**config.mk**
```make
export PLATFORM = ihp-sg13g2
export DESIGN_NAME = timer_cnt_ctrl
export DESIGN_NICKNAME = d
export VERILOG_FILES = /design/src/rtl/timer_cnt_ctrl.sv
export SDC_FILE = /design/constraint.sdc
export NUM_CORES = 1
export LEC_CHECK = 0
export BUFFER_PORTS_ARGS = -buffer_cell sg13g2_buf_2
export CAP_MARGIN = 20
export CORE_ASPECT_RATIO = 0.8
export CORE_UTILIZATION = 25
export CTS_BUF_LIST = sg13g2_buf_2 sg13g2_buf_4 sg13g2_buf_8
export CTS_CLUSTER_DIAMETER = 40
export CTS_CLUSTER_SIZE = 6
export DETAILED_ROUTE_END_ITERATION = 10
export SLEW_MARGIN = 20
export SYNTH_ARGS = -nofsm -noshare
export SYNTH_HDL_FRONTEND = slang
export SYNTH_SLANG_ARGS = --single-unit
```
**constraint.sdc**
```tcl
create_clock -name sys_clk -period 3.9 [get_ports sys_clk]
set_clock_uncertainty 0.2 [all_clocks]
set_input_delay 0.195 -clock sys_clk [delete_from_list [all_inputs] [get_ports sys_clk]]
set_output_delay 0.195 -clock sys_clk [all_outputs]
set_load 0.05 [all_outputs]
```
**src/rtl/timer_cnt_ctrl.sv**
```systemverilog
// 64-bit free-running timer with power-of-two prescaler, bus-loadable count words and debug halt.
// Debug halt logic is present only when TIMER_HALT_EN is defined; otherwise halt_req is ignored.
module timer_cnt_ctrl (
  input  logic        sys_clk,
  input  logic        sys_rst,
  input  logic        timer_en,
  input  logic        div_en,
  input  logic [3:0]  div_val,
  input  logic        halt_req,
  input  logic        wr_en,
  input  logic [7:0]  reg_sel,
  input  logic [31:0] wdata_counter,
  output logic [63:0] cnt,
  output logic        cnt_tick,
  output logic        cnt_ovf,
  output logic        halted
);

  logic [63:0] cnt_q, cnt_d;
  logic [7:0]  pre_cnt_q, pre_cnt_d;
  logic        cnt_tick_q, cnt_tick_d;
  logic        cnt_ovf_q, cnt_ovf_d;
  logic        timer_en_q, timer_en_d;
  logic        div_en_q, div_en_d;
  logic [3:0]  div_val_q, div_val_d;

  logic        halt_active;
  logic [3:0]  div_clamp;
  logic [8:0]  div_pow;
  logic [7:0]  pre_target;
  logic        div_bypass;
  logic        div_chg;
  logic        en_fall;
  logic        run;
  logic        tick;
  logic        wr_lo;
  logic        wr_hi;
  logic        wr_any;

  logic unused_reg_sel;
  assign unused_reg_sel = ^{reg_sel[7:3], reg_sel[0]};

`ifdef TIMER_HALT_EN
  logic halted_q, halted_d;

  assign halt_active = halt_req & timer_en;
  assign halted_d    = halt_active;

  always_ff @(posedge sys_clk) begin
    if (sys_rst) begin
      halted_q <= 1'b0;
    end else begin
      halted_q <= halted_d;
    end
  end

  assign halted = halted_q;
`else
  logic unused_halt_req;
  assign unused_halt_req = halt_req;
  assign halt_active     = 1'b0;
  assign halted          = 1'b0;
`endif

  // Exponents above 8 behave as 8 (period 256).
  assign div_clamp  = (div_val > 4'd8) ? 4'd8 : div_val;
  assign div_pow    = 9'd1 << div_clamp;
  assign pre_target = div_pow[7:0] - 8'd1;
  assign div_bypass = ~div_en | (div_clamp == 4'd0);

  assign div_chg = timer_en & ((div_en != div_en_q) | (div_val != div_val_q));
  assign en_fall = timer_en_q & ~timer_en;
  assign run     = timer_en & ~halt_active;
  assign tick    = run & ~div_chg & (div_bypass | (pre_cnt_q == pre_target));

  assign wr_lo  = wr_en & reg_sel[1];
  assign wr_hi  = wr_en & reg_sel[2];
  assign wr_any = wr_lo | wr_hi;

  always_comb begin
    pre_cnt_d = pre_cnt_q;
    if (!timer_en) begin
      pre_cnt_d = 8'd0;
    end else if (halt_active) begin
      pre_cnt_d = pre_cnt_q;
    end else if (div_chg || div_bypass || tick) begin
      pre_cnt_d = 8'd0;
    end else begin
      pre_cnt_d = pre_cnt_q + 8'd1;
    end
  end

  // A bus write beats both the disable-clear and a pending tick.
  always_comb begin
    cnt_d = cnt_q;
    if (wr_any) begin
      if (wr_lo) cnt_d[31:0]  = wdata_counter;
      if (wr_hi) cnt_d[63:32] = wdata_counter;
    end else if (en_fall) begin
      cnt_d = 64'd0;
    end else if (tick) begin
      cnt_d = cnt_q + 64'd1;
    end
  end

  always_comb begin
    cnt_tick_d = tick & ~wr_any;
    cnt_ovf_d  = tick & ~wr_any & (&cnt_q);
    timer_en_d = timer_en;
    div_en_d   = div_en;
    div_val_d  = div_val;
  end

  always_ff @(posedge sys_clk) begin
    if (sys_rst) begin
      cnt_q      <= 64'd0;
      pre_cnt_q  <= 8'd0;
      cnt_tick_q <= 1'b0;
      cnt_ovf_q  <= 1'b0;
      timer_en_q <= 1'b0;
      div_en_q   <= 1'b0;
      div_val_q  <= 4'd0;
    end else begin
      cnt_q      <= cnt_d;
      pre_cnt_q  <= pre_cnt_d;
      cnt_tick_q <= cnt_tick_d;
      cnt_ovf_q  <= cnt_ovf_d;
      timer_en_q <= timer_en_d;
      div_en_q   <= div_en_d;
      div_val_q  <= div_val_d;
    end
  end

  assign cnt      = cnt_q;
  assign cnt_tick = cnt_tick_q;
  assign cnt_ovf  = cnt_ovf_q;

endmodule

```
**ihp-sg13g2_excerpts/config.mk**
```make
# Some lines of ihp-sg13g2/config.mk
# A value set with ?= is a default, which the design's own settings replace.
export DONT_USE_CELLS += \
sg13g2_lgcp_1 \
sg13g2_sighold \
sg13g2_slgcp_1 \
sg13g2_dfrbp_2
export IO_PLACER_V ?= Metal2
export IO_PLACER_H ?= Metal3
export CORE_MARGIN ?= 17.5
export PLACE_DENSITY ?= 0.65
export MIN_ROUTING_LAYER    ?= Metal2
export MAX_ROUTING_LAYER    ?= Metal5
```
**ihp-sg13g2_excerpts/tech.lef**
```lef
# Some lines of ihp-sg13g2/lef/sg13g2_tech.lef
LAYER Metal2
  TYPE ROUTING ;
  DIRECTION VERTICAL ;
  PITCH 0.48 ;
  WIDTH 0.20 ;
END Metal2
LAYER Metal3
  TYPE ROUTING ;
  DIRECTION HORIZONTAL ;
  PITCH 0.42 ;
  WIDTH 0.20 ;
END Metal3
LAYER Metal4
  TYPE ROUTING ;
  DIRECTION VERTICAL ;
  PITCH 0.48 ;
  WIDTH 0.20 ;
END Metal4
LAYER Metal5
  TYPE ROUTING ;
  DIRECTION HORIZONTAL ;
  PITCH 0.42 ;
  WIDTH 0.20 ;
END Metal5
# Some lines of ihp-sg13g2/lef/sg13g2_stdcell.lef
SITE CoreSite
  CLASS CORE ;
  SIZE 0.48 BY 3.78 ;
END CoreSite
```
**ihp-sg13g2_excerpts/setRC.tcl**
```tcl
# Some lines of ihp-sg13g2/setRC.tcl
# kohm/um and pF/um, for estimates until the routed wires are extracted.
set_layer_rc -layer Metal2 -resistance 2.53519E-03 -capacitance 1.69121E-04
set_layer_rc -layer Metal3 -resistance 1.54329E-03 -capacitance 1.82832E-04
set_layer_rc -layer Metal4 -resistance 6.31424E-04 -capacitance 1.66454E-04
set_layer_rc -layer Metal5 -resistance 6.84051E-04 -capacitance 8.57431E-05
set_wire_rc -signal -resistance 2.07259E-03 -capacitance 1.73072E-04
set_wire_rc -clock -resistance 2.48603E-03 -capacitance 1.44812E-04
```
**ihp-sg13g2_excerpts/cells.lib**
```liberty
/* Excerpt of the cell library that the flow read, with its values unchanged. Cells: for some kinds
   of gate, the type with the most total area after synthesis of the first run. Some cells of the
   worst setup path after layout of the first run are included. Delay tables are given for some arcs
   of that path, cut to the rows and columns near its slews and loads. Of an arc's conditions, only
   those that set its delay on the path are kept. Other cells, attributes and tables are omitted. */
/* ihp-sg13g2/lib/sg13g2_stdcell_typ_1p20V_25C.lib */
library (sg13g2_stdcell_typ_1p20V_25C) {
  delay_model : table_lookup;
  capacitive_load_unit (1,pf);
  leakage_power_unit : "1pW";
  time_unit : "1ns";
  voltage_unit : "1V";
  nom_temperature : 25;
  nom_voltage : 1.2;
  operating_conditions (sg13g2_stdcell_typ_1p20V_25C) {
    process : 1;
    temperature : 25;
    voltage : 1.2;
  }
  lu_table_template (TIMING_DELAY_7x7ds1) {
    variable_1 : input_net_transition;
    variable_2 : total_output_net_capacitance;
  }
  cell (sg13g2_a21o_1) {
    area : 12.7008;
    pin (X) {
      direction : "output";
      function : "((A1*A2)+B1)";
      timing () {
        related_pin : "A2";
        timing_sense : positive_unate;
        timing_type : combinational;
        when : "!B1";
        cell_rise (TIMING_DELAY_7x7ds1) {
          index_1 ("0.174, 0.3294, 0.6408");
          index_2 ("0.039, 0.0648");
          values ( \
            "0.258252, 0.330322", \
            "0.296815, 0.3688", \
            "0.355585, 0.427341" \
          );
        }
      }
    }
    pin (A1) {
      direction : "input";
      capacitance : 0.00271758;
    }
    pin (A2) {
      direction : "input";
      capacitance : 0.00280734;
    }
    pin (B1) {
      direction : "input";
      capacitance : 0.00263163;
    }
  }
  cell (sg13g2_a21oi_1) {
    area : 9.072;
    cell_leakage_power : 114.477;
    pin (Y) {
      direction : "output";
      function : "!((A1*A2)+B1)";
    }
    pin (A1) {
      direction : "input";
      capacitance : 0.00301392;
    }
    pin (A2) {
      direction : "input";
      capacitance : 0.00304949;
    }
    pin (B1) {
      direction : "input";
      capacitance : 0.00287829;
    }
  }
  cell (sg13g2_buf_1) {
    area : 7.2576;
    pin (X) {
      direction : "output";
      function : "A";
      timing () {
        related_pin : "A";
        timing_sense : positive_unate;
        timing_type : combinational;
        cell_fall (TIMING_DELAY_7x7ds1) {
          index_1 ("0.0186, 0.0966, 0.174");
          index_2 ("0.001, 0.0234, 0.039");
          values ( \
            "0.0526983, 0.107891, 0.142774", \
            "0.0854813, 0.142136, 0.177085", \
            "0.105421, 0.163464, 0.198522" \
          );
        }
      }
    }
    pin (A) {
      direction : "input";
      capacitance : 0.00226339;
    }
  }
  cell (sg13g2_dfrbpq_1) {
    area : 48.9888;
    cell_leakage_power : 510.516;
    pin (Q) {
      direction : "output";
      function : "IQ";
    }
    pin (CLK) {
      direction : "input";
      capacitance : 0.00276968;
    }
    pin (D) {
      direction : "input";
      capacitance : 0.00141962;
    }
    pin (RESET_B) {
      direction : "input";
      capacitance : 0.00508666;
    }
    ff (IQ,IQN) {
      clear : "RESET_B'";
      clocked_on : "CLK";
      next_state : "D";
    }
  }
  cell (sg13g2_nand3_1) {
    area : 9.072;
    cell_leakage_power : 87.1848;
    pin (Y) {
      direction : "output";
      function : "!(A*B*C)";
    }
    pin (A) {
      direction : "input";
      capacitance : 0.00287977;
    }
    pin (B) {
      direction : "input";
      capacitance : 0.00300949;
    }
    pin (C) {
      direction : "input";
      capacitance : 0.00297917;
    }
  }
  cell (sg13g2_nor2_1) {
    area : 7.2576;
    cell_leakage_power : 82.9235;
    pin (Y) {
      direction : "output";
      function : "!(A+B)";
    }
    pin (A) {
      direction : "input";
      capacitance : 0.00304068;
    }
    pin (B) {
      direction : "input";
      capacitance : 0.00291906;
    }
  }
  cell (sg13g2_nor3_1) {
    area : 9.072;
    pin (Y) {
      direction : "output";
      function : "!(A+B+C)";
      timing () {
        related_pin : "C";
        timing_sense : negative_unate;
        timing_type : combinational;
        cell_fall (TIMING_DELAY_7x7ds1) {
          index_1 ("0.0186, 0.0966, 0.174");
          index_2 ("0.001, 0.0234");
          values ( \
            "0.0238641, 0.073307", \
            "0.0474234, 0.119443", \
            "0.0598103, 0.153787" \
          );
        }
      }
    }
    pin (A) {
      direction : "input";
      capacitance : 0.00301098;
    }
    pin (B) {
      direction : "input";
      capacitance : 0.00302226;
    }
    pin (C) {
      direction : "input";
      capacitance : 0.00289876;
    }
  }
  cell (sg13g2_o21ai_1) {
    area : 9.072;
    cell_leakage_power : 126.64;
    pin (Y) {
      direction : "output";
      function : "!((A1+A2)*B1)";
      timing () {
        related_pin : "A2";
        timing_sense : negative_unate;
        timing_type : combinational;
        cell_rise (TIMING_DELAY_7x7ds1) {
          index_1 ("0.0186, 0.0966");
          index_2 ("0.039, 0.0648, 0.108");
          values ( \
            "0.323736, 0.501108, 0.797254", \
            "0.359716, 0.537206, 0.834034" \
          );
        }
      }
    }
    pin (A1) {
      direction : "input";
      capacitance : 0.00337155;
    }
    pin (A2) {
      direction : "input";
      capacitance : 0.0033406;
    }
    pin (B1) {
      direction : "input";
      capacitance : 0.00320963;
    }
  }
  cell (sg13g2_or2_1) {
    area : 9.072;
    pin (X) {
      direction : "output";
      function : "(A+B)";
      timing () {
        related_pin : "A";
        timing_sense : positive_unate;
        timing_type : combinational;
        cell_fall (TIMING_DELAY_7x7ds1) {
          index_1 ("0.0966, 0.174");
          index_2 ("0.001, 0.0234");
          values ( \
            "0.122088, 0.187558", \
            "0.142595, 0.209748" \
          );
        }
      }
    }
    pin (A) {
      direction : "input";
      capacitance : 0.00246875;
    }
    pin (B) {
      direction : "input";
      capacitance : 0.00229712;
    }
  }
}
```
---- Use of the excerpt's cells after synthesis of the first run ----
cells by type
  cell type                      count  total area (sq um)
  dfrbpq_1                       80     3919.1
  o21ai_1                        96     870.9
  nand3_1                        58     526.2
  a21oi_1                        53     480.8
  nor2_1                         64     464.5
  buf_1                          40     290.3
  nor3_1                         27     244.9
  a21o_1                         19     241.3
  or2_1                          11     99.8
  types not in the excerpt (26)  320    3245.0
  total                          768    10382.9

---- Slew, load and delay along the final worst setup path of the first run ----
With extracted wires. A load is pins plus wire; the timer also models wire resistance, so a delay can differ from the table's value at that load.
start of the path
  path kind ............................... in2reg
  input arrival ........................... 0.1950 ns
arcs
  cell type      timing arc  edges       input wire delay (ns)  input transition (ns)  fanout  output load (pF)  cell delay (ns)
  dlygate4sd3_1  A->X        fall->fall  0.0000                 0.0000                 1       0.0043            0.3602
  buf_2          A->X        fall->fall  0.0000                 0.0405                 5       0.0245            0.1027
  buf_1          A->X        fall->fall  0.0003                 0.0496                 7       0.0330            0.1426
  or2_1          A->X        fall->fall  0.0006                 0.1078                 1       0.0038            0.1334
  a221oi_1       A1->Y       fall->rise  0.0000                 0.0317                 2       0.0078            0.1725
  nor3_1         C->Y        rise->fall  0.0000                 0.1620                 1       0.0047            0.0727
  o21ai_1        A2->Y       fall->rise  0.0000                 0.0498                 7       0.0397            0.3425
  a21o_1         A2->X       rise->rise  0.0010                 0.4109                 8       0.0576            0.3632
  buf_1          A->X        rise->rise  0.0005                 0.2406                 8       0.0476            0.2511
  buf_1          A->X        rise->rise  0.0015                 0.1992                 7       0.0325            0.2008
  a21oi_1        B1->Y       rise->fall  0.0006                 0.1387                 1       0.0065            0.0722
  a221oi_1       A2->Y       fall->rise  0.0001                 0.0964                 1       0.0036            0.1720
at the end point
  arrival ................................. 2.5857 ns
  data required time ...................... 3.7915 ns
  path slack .............................. 1.2058 ns

==> summary.txt, run 1 <==
Status: finished, violations left
Failing checks: max-fanout violations
All-Layer GR Usage: 6.80%
# diodes: 0
Fraction of layout cells with a size suffix above 1: 13.8%
Post-Syn Instances: 768
Seq/Total Area, Yosys: 37.7%
Cell count after placement: 945
Setup-failing EPs final: 0
Wire length on Metal3: 14.5 mm
Syn avg cell area: 13.5 µm²
Vias in the first global route: 6,154
Crit start category: input port
Post-CTS sizing: 0
Largest net degree at the start of global routing: 17
Iter 0 DRT Violations: 434
Post-Syn Area: 0.0104 mm²
Antenna violations before repair: 0
Filler cell count: 2,792
Worst-skew pair later-pin latency: 0.24 ns
First-pass GRT wire length: 44.4 mm
Worst slew pin tran: 0.571 ns
Placeable Area: 0.0404 mm²
Clock Power Share: 27.6%
Ys flop type: dfrbpq_1
Max FO, Critical Path: 8
CTS tree: built
Metal4 WL post-DR: 1.37 mm
Synthesis-to-layout area growth: 19.2%
Die Height: 217 µm
RSZ-0062 raised after global routing: false
CP max stage delay: 0.36 ns
Number of clock sinks: 80
Rows: 47
Final max-slew violation count: 0
Max-Cap Viols: 0
Delay-heaviest family, CP: compound AO/OA/AOI/OAI gates
Pint: 0.00156 W
WL per Instance: 30.4 µm
Combinational share of power: 13.9%
Antenna viol nets, final: 0
Highest clock rate: 0.371 GHz
Wl on Metal2: 13.7 mm
Cells along the critical path: dlygate4sd3_1 > buf_2 > buf_1 > or2_1 > a221oi_1 > nor3_1 > o21ai_1 > a21o_1 > buf_1 > buf_1 > a21oi_1 > a221oi_1
Hold Vio Cnt, Final: 0
Vias: 6,269
Leakage: 1780 nW
Non-Filler Instances: 976
Tcrit/Tclk final: 69.1%
Worst slew margin: 77.2%
DIE AREA: 0.0571 mm²
TritonCTS Buffers: 17
Hold Crit Class: input port to flop
Yosys reg bits: 80
CP arrival: 2.59 ns
Setup TNS Final: 0 ns
Initial Util: 25.7%
Minimum clock period: 2.69 ns
Seq pwr share: 58.5%
Die width: 263 µm
Placed wire-length estimate: 23.8 mm
Yosys warns: 1
Worst-path clk slew: 0.03 ns
CP max stage cell: dlygate4sd3_1
Vias per inst: 6.42
Switching power: 0.000455 W
Max-fanout violation count: 1
GRT Residual Overflow: 0
I/O Buffers: 108
CTS root buf: buf_8
CP Data Required Time: 3.79 ns
N_taps: 0
Nets: 1,028
# DRC: 0
Most Frequent Cell on Critical Path: buf_1
Post-synthesis cell type count: 35
Maximum vdd ir drop: 1820 µV
Worst R2R Setup Slack: 1.39 ns
Maximum root-to-sink buffer count: 2
Final wirelength: 29.7 mm
Sw Share: 22.6%
Top Ports: 117
Pwr/cell area: 163 mW/mm²
Crit Path Class: input port to flop
GPL Wtd Cong: 0.503
First drt pass iteration count: 5
CTS H-Tree Depth: 4
Worst path buffer plus inverter count: 5
CP Capture Type: flop
-- per-layer routing --
layer / share of wire (%) / vias to the layer above / global-route usage [%]
Metal5: 0.32 / - / 0
Metal4: 4.6 / 10 / 0.127
Metal3: 49 / 256 / 12.1
Metal2: 46 / 2873 / 15.2
Metal1: - / 3130 / -
-- state kept, by name, summed over array words and instances, names as in the netlist --
signal and flops:
cnt 64, cnt_ovf 1, cnt_tick 1, div_en_q 1, div_val_q 4, pre_cnt_q 8
timer_en_q 1
-- area by class of cell --
type / instances / area [µm²] / share of cell area, %
inverter: 28 / 152 / 1.23
timing repair buffer: 182 / 1640 / 13.3
sequential: 80 / 3920 / 31.7
tie: 81 / 588 / 4.75
clock buffer: 17 / 401 / 3.24
multi-input combinational: 588 / 5680 / 45.9
-- power groups by stage --
stage	Combinational, W	Sequential, W	Clock (W)
after detailed placement	0.000267	0.00119	0
after global routing	0.000305	0.00118	0.000599
after global placement	0.000265	0.00119	0
after CTS	0.000277	0.00118	0.000567
after floorplan	0.000138	0.00122	0
final	0.000279	0.00118	0.000556
-- metrics by stage --
step / util [%] / setup WS (ns) / area (µm²) / total power, W / hold WS (ns)
6_report: 30.6 / 1.21 / 12400 / 0.00201 / 0.0343
5_1_grt: 30.6 / 1.13 / 12400 / 0.00208 / 0.0193
4_1_cts: 30.6 / 1.28 / 12400 / 0.00202 / 0.000907
3_5_place_dp: 29.1 / 1.42 / 11800 / 0.00145 / 0.105
3_3_place_gp: 29.1 / 1.47 / 11800 / 0.00145 / 0.107
2_1_floorplan: - / 1.94 / 11000 / 0.00136 / 0.0916
-- final timing paths --
path / startpoint / end / cells past startpoint
max: div_val[1] / cnt[37] / 12
min: wdata_counter[21] / cnt[53] / 3
max reg2reg: cnt[8] / cnt[47] / 8
min reg2reg: cnt[63] / cnt_ovf / 1
-- synth_stat cells (2+ instances only) --
library cell / number / area, µm²
nand3b_1: 5 / 63.5
or4_1: 4 / 58.1
buf_1: 40 / 290
nor2b_1: 23 / 209
nand3_1: 58 / 526
xor2_1: 9 / 131
and4_1: 8 / 116
dfrbpq_1: 80 / 3920
nand2_1: 58 / 421
and3_1: 5 / 63.5
buf_4: 8 / 116
o21ai_1: 96 / 871
or2_1: 11 / 99.8
a22oi_1: 25 / 271
nor2_1: 64 / 464
and2_1: 27 / 245
nor4_1: 14 / 152
or3_1: 6 / 76.2
a21o_1: 19 / 241
nor3_1: 27 / 245
nor3_2: 2 / 32.7
a221oi_1: 19 / 276
nor4_2: 5 / 109
nand4_1: 19 / 207
inv_1: 28 / 152
buf_2: 21 / 191
nand2b_1: 23 / 209
a21oi_1: 53 / 481
xnor2_1: 5 / 72.6
-- layout by cell type (no fill, tap or decap), types with 11 or more instances in the layout --
cell	count
a21o_1	19
or2_1	11
nor3_1	27
tiehi	80
nor2b_1	23
nor4_1	14
nor2_1	64
nand4_1	19
inv_1	28
a22oi_1	25
a221oi_1	19
a21oi_1	53
nand2b_1	23
o21ai_1	96
and2_1	27
dfrbpq_1	80
nand3_1	58
buf_8	17
dlygate4sd3_1	14
nand2_1	58
buf_1	60
buf_2	108
-- worst reg2reg max path, delay by kind of cell (launching register included) --
family	cells	stage delay [ns]
AND/OR/NAND/NOR	5	1.52
flip-flops	1	0.28
AO/OA/AOI/OAI	2	0.19
buffers and inverters	1	0.19
-- cells by family after synthesis --
kind of cell           Yosys count  share of synthesized area [%]
AND/OR/NAND/NOR                361                           32.0
AO/OA/AOI/OAI                  213                           20.8
buffers and inverters           98                           7.44
flip-flops                      80                           37.7
XOR/XNOR                        14                           1.96
other                            2                          0.140
-- repair_timing --
item	CTS	global route
hold buffers	14	0
endpoints found under the hold margin	14	0
setup buffers	0	0
Note: power is estimated with default switching activity, not from simulation.
==> run 2: changes to the inputs <==
==> constraint.sdc (replaced) <==
create_clock -name sys_clk -period 2.55 [get_ports sys_clk]
set_clock_uncertainty 0.2 [all_clocks]
set_input_delay 0.1275 -clock sys_clk [delete_from_list [all_inputs] [get_ports sys_clk]]
set_output_delay 0.1275 -clock sys_clk [all_outputs]
set_load 0.05 [all_outputs]
==> run 2 against run 1 <==
The flow still finishes with violations (max-fanout violations). Sequential power rose by 53%. Clock power rose by 49%. Clock-buffer cell count stayed put. Total power is 53% higher. Core utilization up 0.99 points. Cell count up 3.2%. Via count is 0.16% lower. Design area up 3.2%. Worst hold slack got worse by 0.019 ns. Non-clock buffer count rose by 31. Register-to-register slack worse by 1.2 ns. Wire length is 0.17% lower.
==> summary.txt, run 2 (synthesis gave the netlist of run 1 again) <==
Fraction of layout cells with a size suffix above 1: 14.2%
Cell count after placement: 957
Non-Filler Instances: 1,007
Most frequent cells in the layout: buf_2 (115), o21ai_1 (96), dfrbpq_1 (80), tiehi (80), buf_1 (66)
RSZ-0062 raised after global routing: false
Critical hold path startpoint: wdata_counter[0]
Hold Crit Class: input port to flop
Vias: 6,259
Nets: 1,059
# diodes: 0
CP Capture Type: flop
Largest net degree at the start of global routing: 17
CTS H-Tree Depth: 4
# DRC: 0
Cells along the critical path: dlygate4sd3_1 > buf_2 > buf_1 > or2_1 > a221oi_1 > nor3_1 > o21ai_1 > a21o_1 > buf_4 > buf_1 > a21oi_1 > a221oi_1
Highest clock rate: 0.420 GHz
Iter 0 DRT Violations: 351
Post-CTS sizing: 0
Failing checks: max-fanout violations
All-Layer GR Usage: 6.77%
Max FO, Critical Path: 8
Vias per inst: 6.22
Most common cell after layout, fill and taps aside: buf_2
Hold Vio Cnt, Final: 0
Worst slew pin tran: 0.462 ns
CTS root buf: buf_8
Die Height: 217 µm
Number of clock sinks: 80
Maximum vdd ir drop: 4290 µV
GRT Residual Overflow: 0
TritonCTS Buffers: 17
Vias in the first global route: 6,192
Worst R2R Setup Slack: 0.24 ns
Initial Util: 25.7%
Delay-heaviest family, CP: compound AO/OA/AOI/OAI gates
Tcrit/Tclk final: 93.4%
Setup-failing EPs final: 0
CP max stage cell: dlygate4sd3_1
First drt pass iteration count: 5
Reg-to-reg startpoint: cnt[28]
Max FFs per register: 64
RR Endpoint: cnt[47]
Top Ports: 117
Final max-slew violation count: 0
Hold EP: cnt[32]
Max-fanout violation count: 1
Design Power: 0.00308 W
Placeable Area: 0.0404 mm²
Leakage: 1770 nW
CP arrival: 2.28 ns
Crit path launch: div_val[0]
Hold WS: 0.0152 ns
Maximum root-to-sink buffer count: 2
Minimum clock period: 2.38 ns
N_taps: 0
Antenna viol nets, final: 0
Die width: 263 µm
Max-Cap Viols: 0
Pwr/cell area: 241 mW/mm²
Worst-skew pair later-pin latency: 0.24 ns
I/O Buffers: 108
Antenna violations before repair: 0
Rows: 47
FF-to-FF path depth: 8
CP Data Required Time: 2.44 ns
DIE AREA: 0.0571 mm²
Post-DP Area: 0.0119 mm²
CP max stage delay: 0.37 ns
Placed wire-length estimate: 24.1 mm
GPL Wtd Cong: 0.503
Worst slew margin: 81.6%
Crit start category: input port
Final wirelength: 29.7 mm
Synthesis-to-layout area growth: 23.1%
Worst-path clk slew: 0.03 ns
WL per Instance: 29.5 µm
Status: finished, violations left
Worst hold stages: 4
Setup TNS Final: 0 ns
CTS tree: built
Post-route cell area: 0.0128 mm²
First-pass GRT wire length: 44.4 mm
Worst path buffer plus inverter count: 5
Crit Path Class: input port to flop
## run 2: changes by cell type in the layout (fill, tap and decap cells not counted)
cell           delta
buf_2             +7
buf_4             +1
dlygate4sd3_1    +17
buf_1             +6
## run 2: metrics by stage
step	setup slack (ns)	utilization [%]
after floorplan	0.587	-
after global placement	0.348	29.3
after detailed placement	0.297	29.3
after CTS	0.179	31.6
after global routing	0.0686	31.6
final	0.168	31.6
## run 2: layout make-up
cell class	count	area (µm²)
clock buffer	17	401
fill	2776	27600
inverter	28	152
multi-input combinational	588	5680
sequential	80	3920
tie	81	588
timing repair buffer	213	2040
## run 2: power by group
part | total (W) | internal, W | switching [W]
clock | 0.000830 | 0.000485 | 0.000343
sequential | 0.00180 | 0.00176 | 0.0000421
combinational | 0.000447 | 0.000155 | 0.000293
total | 0.00308 | 0.00240 | 0.000678
## run 2: worst reg2reg max path, stage delays in order, from the launching register on
cell and delay [ns]:
dfrbpq_1 0.26, nand4_1 0.33, nor4_2 0.33, nand4_1 0.40, nor2_2 0.16, buf_1 0.19
nand3_1 0.11, a21o_1 0.13, a21oi_1 0.06
## run 2: how the worst max path moves through the flow
stage / endpoint / depth (start not counted)
final: cnt[37] / 12
after global routing: cnt[47] / 8
after CTS: cnt[11] / 12
after detailed placement: cnt[47] / 8
after global placement: cnt[37] / 11
after floorplan: cnt[38] / 11
## run 2: metal layers
layer   global-route usage [%]  vias up  wire length [µm]
Metal5                       0        -                24
Metal4                  0.0374        5              1110
Metal3                    12.1      193             14500
Metal2                    15.2     2872             14000
Metal1                       -     3189                 -
## run 2: repair_timing
item | 4_1_cts | 5_1_grt
hold buffers | 31 | 0
setup buffers | 0 | 2
setup endpoints to repair | 0 | 1
endpoints found under the hold margin | 45 | 0
==> run 3: changes to the inputs <==
--- a/config.mk
+++ b/config.mk
@@ -7,12 +7,15 @@
 export LEC_CHECK = 0
 export BUFFER_PORTS_ARGS = -buffer_cell sg13g2_buf_2
 export CAP_MARGIN = 20
+export CELL_PAD_IN_SITES_DETAIL_PLACEMENT = 0
+export CELL_PAD_IN_SITES_GLOBAL_PLACEMENT = 1
 export CORE_ASPECT_RATIO = 0.8
 export CORE_UTILIZATION = 25
 export CTS_BUF_LIST = sg13g2_buf_2 sg13g2_buf_4 sg13g2_buf_8
 export CTS_CLUSTER_DIAMETER = 40
 export CTS_CLUSTER_SIZE = 6
 export DETAILED_ROUTE_END_ITERATION = 10
+export PLACE_DENSITY_LB_ADDON = 0.1
 export SLEW_MARGIN = 20
 export SYNTH_ARGS = -nofsm -noshare
 export SYNTH_HDL_FRONTEND = slang
==> run 3 against run 2 <==
The run still ends with max-fanout violations unresolved. Sequential share of layout area is 0.16 points lower. Clock power is 3.4% higher. Fmax is 0.73% lower. Via count is 1.3% lower. Design area is 0.54% higher. Wire length is 11% higher. Non-clock buffer count is 10 higher. Register-to-register slack better by 0.03 ns. First-iteration DRC count is 37% lower. Global-route usage is 0.79 points higher. Setup slack worse by 0.018 ns. Sequential power hardly changed. Largest cell class unchanged.
==> summary.txt, run 3 (synthesis gave the netlist of run 1 again) <==
Final wirelength: 32.9 mm
Setup-failing EPs final: 0
Number of clock sinks: 80
# DRC: 0
CTS tree: built
Design Power: 0.00312 W
Antenna viol nets, final: 0
Die Height: 217 µm
RSZ-0062 raised after global routing: false
Synthesis-to-layout area growth: 23.7%
DIE AREA: 0.0571 mm²
Max-fanout violation count: 1
Die width: 263 µm
Crit start category: input port
Worst R2R Setup Slack: 0.27 ns
Fin util: 31.8%
WL per Instance: 32.4 µm
Placeable Area: 0.0404 mm²
Cell count after placement: 962
CP Data Required Time: 2.47 ns
Hold Crit Class: input port to flop
First drt pass iteration count: 4
Max FFs per register: 64
Hold Vio Cnt, Final: 0
Worst-path clk slew: 0.03 ns
Placed wire-length estimate: 26.2 mm
Worst slew pin tran: 0.480 ns
Maximum vdd ir drop: 5930 µV
Max-Cap Viols: 0
Rows: 47
Most frequent cells in the layout: buf_2 (113), o21ai_1 (96), dfrbpq_1 (80), tiehi (80), buf_1 (80)
Maximum root-to-sink buffer count: 2
GRT Residual Overflow: 0
CTS root buf: buf_8
Iter 0 DRT Violations: 222
Highest clock rate: 0.417 GHz
Minimum clock period: 2.40 ns
Largest net degree at the start of global routing: 17
Most common cell after layout, fill and taps aside: buf_2
Tcrit/Tclk final: 94.1%
GPL Wtd Cong: 0.507
Crit Path Class: input port to flop
CP arrival: 2.32 ns
Initial Util: 25.7%
Nets: 1,069
Non-Filler Instances: 1,017
Filler cell count: 2,829
All-Layer GR Usage: 7.57%
Worst slew margin: 80.9%
Max FO, Critical Path: 7
TritonCTS Buffers: 17
Leakage: 1750 nW
First-pass GRT wire length: 48.7 mm
Pwr/cell area: 242 mW/mm²
CTS H-Tree Depth: 4
Vias: 6,178
Setup TNS Final: 0 ns
Vias in the first global route: 6,593
Antenna violations before repair: 0
Top Ports: 117
Hold WS: 0.0176 ns
Fraction of layout cells with a size suffix above 1: 14.1%
Status: finished, violations left
I/O Buffers: 108
N_taps: 0
Worst-skew pair later-pin latency: 0.23 ns
# diodes: 0
CP Capture Type: flop
Vias per inst: 6.07
Final max-slew violation count: 0
Failing checks: max-fanout violations
run 3: repair_timing:
action,4_1_cts,5_1_grt
hold endpoints to repair,35,1
hold buffers,27,1
setup buffers,0,10
endpoints found under the setup margin,0,1
resized for setup,0,1
run 3: path summary, 6_finish.rpt:
kind	startpoint	endpoint	cells after the start
max	div_val[0]	cnt[24]	13
min	wdata_counter[1]	cnt[1]	5
max reg2reg	cnt[0]	cnt[24]	10
min reg2reg	cnt[63]	cnt_ovf	1
run 3: critical path, stage by stage:
cell and delay [ns]:
dlygate4sd3_1 0.34, buf_2 0.11, buf_1 0.12, and4_1 0.17
a221oi_1 0.05, a22oi_1 0.12, o21ai_1 0.06, buf_2 0.11
o21ai_1 0.14, buf_1 0.22, nand2_1 0.16, a221oi_1 0.18
dlygate4sd3_1 0.40
run 3: report_power, final:
group          internal (W)  switching, W
sequential          0.00176     0.0000423
combinational      0.000155      0.000301
clock              0.000485      0.000371
total               0.00240      0.000714
run 3: stage by stage:
step / cell area [µm²] / worst slack (ns)
2_1_floorplan: 11000 / 0.587
3_3_place_gp: 11900 / 0.346
3_5_place_dp: 11900 / 0.329
4_1_cts: 12700 / 0.0257
5_1_grt: 12800 / 0.0172
6_report: 12800 / 0.150
run 3: final cells by class:
cell class              count  area [µm²]  area share, %
repair buffers            223        2100           16.4
clock buffers              17         401           3.12
multi-input cells         588        5690           44.3
tie cells                  81         588           4.57
flip-flops and latches     80        3920           30.5
inverters                  28         152           1.19
run 3: layer usage:
| layer | vias up | share of wire (%) | global-route usage (%) | wire length, µm |
|---|---|---|---|---|
| Metal1 | 3207 | - | - | - |
| Metal2 | 2914 | 49 | 16.7 | 16300 |
| Metal3 | 55 | 50 | 13.7 | 16400 |
| Metal4 | 2 | 0.83 | 0 | 272 |
| Metal5 | - | 0.10 | 0 | 33 |
